## src/rtl/sel_pkg.sv

```systemverilog
// sel_pkg -- channel-select constants shared by the select controller and the
// downstream 4:1 LED mux.
//   SEL_W        : width of the channel select
//   SEL_MAX      : highest channel code
//   SEL_A..SEL_D : channel codes 2'b00..2'b11
//   sel_next()   : next channel in scan order, wrapping SEL_MAX to SEL_A
package sel_pkg;

  localparam int unsigned SEL_W = 2;

  typedef logic [SEL_W-1:0] sel_t;

  localparam sel_t SEL_MAX = 2'b11;
  localparam sel_t SEL_A   = 2'b00;
  localparam sel_t SEL_B   = 2'b01;
  localparam sel_t SEL_C   = 2'b10;
  localparam sel_t SEL_D   = 2'b11;

  function automatic sel_t sel_next(input sel_t s);
    return (s == SEL_MAX) ? SEL_A : sel_t'(s + sel_t'(1));
  endfunction

endpackage

```

## src/rtl/btn_debounce.sv

```systemverilog
// btn_debounce -- synchronizes a raw push-button, debounces it and emits a
// single-cycle pulse on each accepted press (0->1 of the debounced level).
// Ports:
//   clk    : system clock, rising edge
//   rst_n  : asynchronous active-low reset
//   btn    : raw asynchronous button, active-high
//   press  : registered one-cycle pulse per accepted press
// Parameter:
//   DEB_CYCLES : consecutive cycles the synced level must differ from the
//                debounced level before it is accepted (>= 2)
module btn_debounce #(
  parameter int unsigned DEB_CYCLES = 1_000_000
) (
  input  logic clk,
  input  logic rst_n,
  input  logic btn,
  output logic press
);

  localparam int unsigned CW = $clog2(DEB_CYCLES);
  localparam logic [CW-1:0] CNT_TC = CW'(DEB_CYCLES - 1);

  logic          sync1;
  logic          sync2;
  logic          stable;
  logic          stable_q;
  logic [CW-1:0] cnt;

  always_ff @(posedge clk or negedge rst_n) begin
    if (!rst_n) begin
      sync1    <= 1'b0;
      sync2    <= 1'b0;
      stable   <= 1'b0;
      stable_q <= 1'b0;
      cnt      <= '0;
      press    <= 1'b0;
    end else begin
      sync1 <= btn;
      sync2 <= sync1;

      // cnt holds the number of earlier consecutive cycles that differed;
      // the DEB_CYCLES-th differing cycle is the one seen with cnt at CNT_TC.
      if (sync2 == stable) begin
        cnt <= '0;
      end else if (cnt == CNT_TC) begin
        stable <= sync2;
        cnt    <= '0;
      end else begin
        cnt <= cnt + CW'(1);
      end

      stable_q <= stable;
      press    <= stable & ~stable_q;
    end
  end

endmodule

```

## src/rtl/sel_scan_ctrl.sv

```systemverilog
// sel_scan_ctrl -- 2-bit channel select for a 4:1 LED mux, advanced by a
// debounced push-button and, optionally, by a timed auto-scan.
// Ports:
//   clk     : system clock, rising edge
//   rst_n   : asynchronous active-low reset
//   btn     : raw asynchronous push-button, active-high
//   auto_en : enables the timed auto-scan (ignored without SEL_AUTO_SCAN_EN)
//   sel     : registered channel select
//   sel_chg : one-cycle pulse in the first cycle sel shows a new value
// Parameters:
//   DEB_CYCLES  : button debounce interval in clocks (>= 2)
//   SCAN_CYCLES : clocks between auto-scan steps (>= 2)
// Build option:
//   SEL_AUTO_SCAN_EN defined   -> auto-scan timer built, auto_en honoured
//   SEL_AUTO_SCAN_EN undefined -> no timer; only presses change sel
module sel_scan_ctrl
  import sel_pkg::*;
#(
  parameter int unsigned DEB_CYCLES  = 1_000_000,
  parameter int unsigned SCAN_CYCLES = 100_000_000
) (
  input  logic             clk,
  input  logic             rst_n,
  input  logic             btn,
  input  logic             auto_en,
  output logic [SEL_W-1:0] sel,
  output logic             sel_chg
);

  logic press;
  logic press_q;
  logic tc;
  logic step;

  btn_debounce #(
    .DEB_CYCLES(DEB_CYCLES)
  ) u_btn_debounce (
    .clk  (clk),
    .rst_n(rst_n),
    .btn  (btn),
    .press(press)
  );

`ifdef SEL_AUTO_SCAN_EN
  localparam int unsigned TW = $clog2(SCAN_CYCLES);
  localparam logic [TW-1:0] SCAN_TC = TW'(SCAN_CYCLES - 1);

  logic [TW-1:0] scan_cnt;

  always_comb begin
    tc = auto_en && (scan_cnt == SCAN_TC);
  end

  // A press restarts the interval; a press landing on terminal count merges
  // with the auto step into one increment because both feed the same step.
  always_ff @(posedge clk or negedge rst_n) begin
    if (!rst_n) begin
      scan_cnt <= '0;
    end else if (!auto_en || step) begin
      scan_cnt <= '0;
    end else begin
      scan_cnt <= scan_cnt + TW'(1);
    end
  end
`else
  localparam int unsigned unused_scan_cycles = SCAN_CYCLES;

  logic unused_auto_en;
  assign unused_auto_en = auto_en;

  always_comb begin
    tc = 1'b0;
  end
`endif

  always_comb begin
    step = press_q | tc;
  end

  always_ff @(posedge clk or negedge rst_n) begin
    if (!rst_n) begin
      press_q <= 1'b0;
      sel     <= SEL_A;
      sel_chg <= 1'b0;
    end else begin
      press_q <= press;
      sel_chg <= step;
      if (step) begin
        sel <= sel_next(sel);
      end
    end
  end

endmodule

```

## config.mk

```make
export PLATFORM = ihp-sg13g2
export DESIGN_NAME = sel_scan_ctrl
export DESIGN_NICKNAME = d
export VERILOG_FILES = /design/src/rtl/sel_pkg.sv /design/src/rtl/btn_debounce.sv /design/src/rtl/sel_scan_ctrl.sv
export SDC_FILE = /design/constraint.sdc
export NUM_CORES = 1
export LEC_CHECK = 0
export BUFFER_PORTS_ARGS = -buffer_cell sg13g2_buf_2
export CAP_MARGIN = 30
export CORE_AREA = 18 18 103 106
export CTS_CLUSTER_DIAMETER = 80
export CTS_CLUSTER_SIZE = 8
export DETAILED_ROUTE_END_ITERATION = 7
export DIE_AREA = 0 0 121 124
export SYNTH_ARGS = -nofsm -noshare
export SYNTH_HDL_FRONTEND = slang
export SYNTH_HIERARCHICAL = 1
export SYNTH_SLANG_ARGS = --single-unit
```

## constraint.sdc

```tcl
create_clock -name clk -period 1.2 [get_ports clk]
set_input_delay 0.06 -clock clk [delete_from_list [all_inputs] [get_ports clk]]
set_output_delay 0.06 -clock clk [all_outputs]
set_load 0.02 [all_outputs]
```

==> results of run 1 <==
## per-layer routing
| metal | global-route usage, % | vias up | share of wire (%) |
|---|---|---|---|
| Metal1 | - | 527 | - |
| Metal3 | 5.25 | 22 | 38 |
| Metal2 | 9.50 | 452 | 60 |
| Metal4 | 0 | 0 | 2.2 |
| Metal5 | 0 | - | 0 |
## power groups by stage
stage          Clock [mW]  Combinational, mW  Sequential, mW
5_1_grt             0.558             0.0383            1.32
3_5_place_dp            0             0.0324            1.34
2_1_floorplan           0             0.0123            1.34
6_report            0.503             0.0340            1.32
3_3_place_gp            0             0.0315            1.34
4_1_cts             0.515             0.0349            1.32
## repair_timing
action,CTS,global route
endpoints found under the setup margin,0,7
hold buffers,1,0
setup buffers,0,4
hold endpoints to repair,1,0
gates resized for setup,0,5
## cell usage in the layout (no fill, tap or decap), types with 2 or more instances in the layout
cell type	Yosys	layout
dfrbpq_1	29	28
nor2_1	13	13
buf_1	2	12
xnor2_1	11	11
buf_4	1	11
inv_1	7	10
nand3_1	8	8
buf_2	0	7
nand4_1	5	5
o21ai_1	5	5
nor4_1	7	5
nand2_1	5	5
xor2_1	4	4
and2_1	4	4
a221oi_1	4	4
nor3_1	4	4
nand3b_1	3	3
nand2b_1	2	2
and3_1	2	2
nor4_2	0	2
a21oi_1	2	2
## logic make-up after synthesis
kind of cell	Yosys count	share of synthesized area, %
buf+inv	11	3.71
mux	1	0.741
simple gates	59	23.1
flops	29	58.0
compound gates	12	5.49
xor+xnor	15	8.90
## flip-flops by register name, summed over array words and instances (netlist names)
| register | cells |
|---|---|
| u_btn_debounce/cnt | 20 |
| u_btn_debounce/press | 1 |
| u_btn_debounce/stable | 1 |
| u_btn_debounce/sync2 | 1 |
| press_q | 1 |
| u_btn_debounce/stable_q | 1 |
| sel | 2 |
| u_btn_debounce/sync1 | 1 |
| sel_chg | 1 |
## cells in the mapped netlist
library cell,number
a221oi_1,4
nor4_1,7
mux2_1,1
nand4_1,5
nand3_1,8
a21oi_1,2
buf_8,1
xor2_1,4
xnor2_1,11
a21o_1,1
dfrbpq_1,29
o21ai_1,5
nor2b_1,1
nand3b_1,3
inv_1,7
nand2_1,5
nor3_2,1
nand2b_1,2
buf_1,2
nand2_2,1
and3_1,2
and4_1,2
nor3_1,4
or3_1,1
and2_1,4
buf_4,1
nor2_1,13
## metrics by stage
step | power (mW) | hold WS (ns)
after CTS | 1.87 | 0.0637
after floorplan | 1.35 | 0.0922
final | 1.86 | 0.0666
after detailed placement | 1.37 | 0.153
after global placement | 1.37 | 0.153
after global routing | 1.92 | 0.0573
## layout make-up
class                   instances  share of cell area [%]
repair buffers                 22                    7.09
clock buffers                   9                    4.73
clock inverters                 3                   0.591
multi-input cells              87                    34.7
inverters                       7                    1.38
flip-flops and latches         29                    51.5
## worst register-to-register path, delay by kind of cell (launching register included)
kind	cells	stage delay (ns)
simple gates	3	0.58
flops	1	0.22
buf+inv	1	0.13
compound gates	1	0.06
## worst min-delay path by stage
stage | startpoint | to | depth (start not counted)
6_report | rst_n | u_btn_debounce/press | 1
3_3_place_gp | btn | u_btn_debounce/sync1 | 1
3_5_place_dp | btn | u_btn_debounce/sync1 | 1
2_1_floorplan | btn | u_btn_debounce/sync1 | 0
4_1_cts | rst_n | u_btn_debounce/press | 1
5_1_grt | rst_n | u_btn_debounce/press | 1
==> metrics.txt, run 1 <==
CP max FO 5; syn avg cell area 19.3 um2; routed len/inst 22.9 um; Final HPWL DP 2.50 mm; CTS Buf Count 9; Clock power frac 27.0%; Initial Utilization 33.3%; Buf/Inv on CP 1; Final WS setup 0.0855 ns; post-route cell area 2760 um2; routed length on Metal2 2.14 mm; max_cap viols 0; R2R Path Start u_btn_debounce/cnt[2]; Yosys cell types 27; Die Wd 121 um; gp weighted congestion 0.436; Max transition margin 91.3%; Vias/cell 6.38; share of cells above drive strength 1 15.3%; Pint 1.61 mW; Worst Setup End Kind flop; fin crit share 92.9%; setup TNS 0 ns; Post-DP Area 2530 um2; CP peak stage delay 0.24 ns; RR Endpoint u_btn_debounce/cnt[19]; DR vias 1,001; Net Sw Frac 13.5%; Row Count 23; largest net degree at the start of global routing 9; root buffer cell buf_4; area of the multi-input gates 960 um2; Port Buffers 5; post-synthesis cell area 2450 um2; Fill cells 464; CTS tree done; area share of the largest cell type after synthesis 58.0%; Seq pwr share 71.1%; max-fanout violation count 0; crit-path cells and4_1 -> and3_1 -> and4_2 -> buf_2 -> a221oi_1; chip height 124 um; Worst Path Required 1.28 ns; Fmax 0.897 GHz; Worst Setup SP u_btn_debounce/cnt[2]; first-pass GRT wire length 5.93 mm; vias in the first global route 1,009; num ports 7; r2r setup slk 0.09 ns; post-synthesis cell count 127; fin util 37.6%; Critical-path top delay cell and4_2; worst-skew pair later-pin latency 0.21 ns; Tap Cells 0; Total GRT Usage 3.58%; Worst-path clk slew 0.04 ns; Crit. path cell count 5; status complete, no violations; initial antenna violation count 0; worst vdd ir 0.00339 V; sequential area share after synthesis 58.0%; Metal3 Routed Length 1.37 mm; pwr dens 673 nW/um2; antenna cell count 0; clock skew 0.00390 ns; area delta synth->final 12.9%; sequential cell area 1420 um2; Final setup viols 0; Ys Warns 4; Pre-antenna DRT Iters 4; Remaining DRCs 0; core area 7340 um2; maximum clock path buffer count 2; Hold Crit Class input pin to asynchronous set/reset pin; Crit path max-delay family simple AND/OR/NAND/NOR gates; worst-margin pin slew 0.218 ns; ANT nets after route 0; CP arrival 1.19 ns; crit path to u_btn_debounce/cnt[19]; DR iter-0 viols 62; fin cells 157; WS Path Type flop to flop; Reg2Reg Depth 5; Switching Power 0.251 mW; Final min period 1.11 ns; Routed WL 3.59 mm; die area 15,000 um2; top post-synthesis cells by area dfrbpq_1 (58%), xnor2_1 (6.5%), nor2_1 (3.9%), nor4_1 (3.1%), nand3_1 (3.0%); Metal4 Wirelength 80 um; Yosys reg bits 29; Fin. Hold Viols 0; post-place setup slack 0.0599 ns; clk sinks 29; Comb power frac 1.8%; Static Leak 295 nW; total gr overflow 0; Post-Syn Nets 131; Final Max Tran Viols 0; Clock H-tree levels 3; Synth area leader dfrbpq_1; nets@finish 160; CP Launch Type flop; DP Cell Count 140
Note: power is estimated with default switching activity, not from simulation.
==> run 2: changes to the inputs <==
ABC_AREA = 0   (was default)
PLACE_DENSITY = 0.59   (was default)
==> metrics.txt, run 2 (synthesis results as in run 1) <==
Seq pwr share 70.8% (-0.3 points); Tap Cells 0 (unchanged); Hold Crit Class input pin to asynchronous set/reset pin; Final HPWL DP 2.58 mm (+3.5%); CTS tree done; Worst Setup End Kind flop; Remaining DRCs 0 (unchanged); antenna cell count 0 (unchanged); Pre-antenna DRT Iters 4 (unchanged); chip height 124 um (unchanged); maximum clock path buffer count 2 (unchanged); Routed WL 3.41 mm (-5.0%); total gr overflow 0 (unchanged); worst-skew pair later-pin latency 0.21 ns (about the same); Reg with most FFs u_btn_debounce/cnt; share of cells above drive strength 1 12.7% (-2.5 points); CP peak stage delay 0.29 ns (+0.05 ns); Net Sw Frac 13.6% (+0.11 points); worst vdd ir 0.00435 V (+28%); Buf/Inv on CP 0 (-1); WS Path Type flop to flop; ANT nets after route 0 (unchanged); num ports 7 (unchanged); setup TNS 0 ns (unchanged); Switching Power 0.253 mW (+0.97%); CP max FO 4 (-1); postcts setup bufs 0 (unchanged); Pint 1.61 mW (about the same); Comb power frac 2.1% (+0.3 points); fin crit share 93.6% (+0.68 points); core area 7340 um2 (unchanged); Clock power frac 27.1% (about the same); Port Buffers 5 (unchanged); DR iter-0 viols 66 (+6.5%); Final Max Tran Viols 0 (unchanged); most frequent cells in the layout dfrbpq_1 (29), buf_1 (14), nor2_1 (13); routed len/inst 21.7 um (-5.0%); max-fanout violation count 0 (unchanged); Row Count 23 (unchanged); Worst-path clk slew 0.04 ns (about the same); Clock H-tree levels 3 (unchanged); Static Leak 295 nW (about the same); DR vias 989 (-1.2%); first-pass GRT wire length 6.00 mm (+1.1%); nets@finish 160 (unchanged); Worst Path Required 1.29 ns (about the same); commonest non-fill, non-tap cell in the layout dfrbpq_1; worst-margin pin slew 0.275 ns (+0.0565 ns); Final min period 1.12 ns (+0.00818 ns); Die Wd 121 um (unchanged); Fmax 0.891 GHz (-0.73%); root buffer cell buf_4; Total GRT Usage 3.71% (+0.12 points); Max transition margin 89.0% (-2.3 points); CTS Buf Count 9 (unchanged); clk sinks 29 (unchanged); initial antenna violation count 0 (unchanged); CP arrival 1.21 ns (+0.02 ns); hold slack 0.0811 ns (+0.0145 ns); area delta synth->final 11.8%; max_cap viols 0 (unchanged); CP Launch Type flop; clock skew 0.00221 ns (-0.00168 ns); max FFs per register 20 (unchanged); pwr dens 681 nW/um2 (+1.2%); Initial Utilization 33.3% (unchanged); largest net degree at the start of global routing 9 (unchanged); crit-path cells nand4_1 -> nor4_1 -> nand3b_1 -> a21oi_1; status complete, no violations; Vias/cell 6.30 (-1.2%); gp weighted congestion 0.447 (+2.7%); die area 15,000 um2 (unchanged); Crit path max-delay family simple AND/OR/NAND/NOR gates; Final setup viols 0 (unchanged); post-route cell area 2740 um2 (-0.98%); Post-DP Area 2560 um2 (+1.2%); Critical-path top delay cell nor4_1; vias in the first global route 1,025 (+1.6%); top flop regs u_btn_debounce/cnt: 20 flops, sel: 2 flops; Fin. Hold Viols 0 (unchanged)
==> run 2: changes by cell type in the layout (fill, tap and decap cells not counted) <==
| cell | before | now |
|---|---|---|
| buf_1 | 12 | 14 |
| buf_4 | 11 | 9 |
| dfrbpq_1 | 28 | 29 |
| dfrbpq_2 | 1 | 0 |
| nor4_1 | 5 | 6 |
| nor4_2 | 2 | 1 |
==> run 2: power groups by stage <==
stage / Combinational [mW] / Clock [mW] / Sequential [mW]
2_1_floorplan: 0.0123 / 0 / 1.34
3_3_place_gp: 0.0370 / 0 / 1.33
3_5_place_dp: 0.0380 / 0 / 1.33
4_1_cts: 0.0402 / 0.518 / 1.32
5_1_grt: 0.0452 / 0.562 / 1.32
6_report: 0.0394 / 0.505 / 1.32
==> run 2: per-layer routing <==
metal	track usage (%)	wire [um]	vias to the layer above
Metal1	-	-	528
Metal2	10.3	2060	453
Metal3	5.05	1300	8
Metal4	0	43	0
Metal5	0	0	-
==> run 2: final timing paths <==
path                                  startpoint  slack [ns]  depth (start not counted)                     end
max                        u_btn_debounce/cnt[9]        0.08                          4  u_btn_debounce/cnt[15]
min reg2reg                 u_btn_debounce/sync1        0.19                          0    u_btn_debounce/sync2
min                                        rst_n        0.08                          1   u_btn_debounce/cnt[8]
max in group asynchronous                  rst_n        0.83                          2  u_btn_debounce/cnt[16]
min in group clk            u_btn_debounce/sync1        0.19                          0    u_btn_debounce/sync2
max reg2reg                u_btn_debounce/cnt[9]        0.08                          4  u_btn_debounce/cnt[15]
==> run 2: area by class of cell <==
type                       instances  area, um2
timing repair buffer              22        181
fill                             469       4610
inverter                           7       38.1
sequential                        29       1420
clock inverter                     3       16.3
clock buffer                       9        131
multi-input combinational         87        949
==> run 2: timing repair <==
action / in CTS / in global routing
endpoints found under the hold margin: 1 / 0
gates resized for setup: 0 / 2
hold buffers: 1 / 0
endpoints found under the setup margin: 0 / 4
==> run 2: through the flow <==
stage | util (%) | std cells | worst slack, ns | power (mW)
CTS | 37.1 | 157 | 0.00761 | 1.88
global placement | 34.9 | 144 | 0.0997 | 1.37
global route | 37.3 | 157 | -0.00335 | 1.93
finish | 37.3 | 157 | 0.0773 | 1.86
detailed placement | 34.9 | 144 | 0.0298 | 1.37
floorplan | - | 127 | 0.143 | 1.35
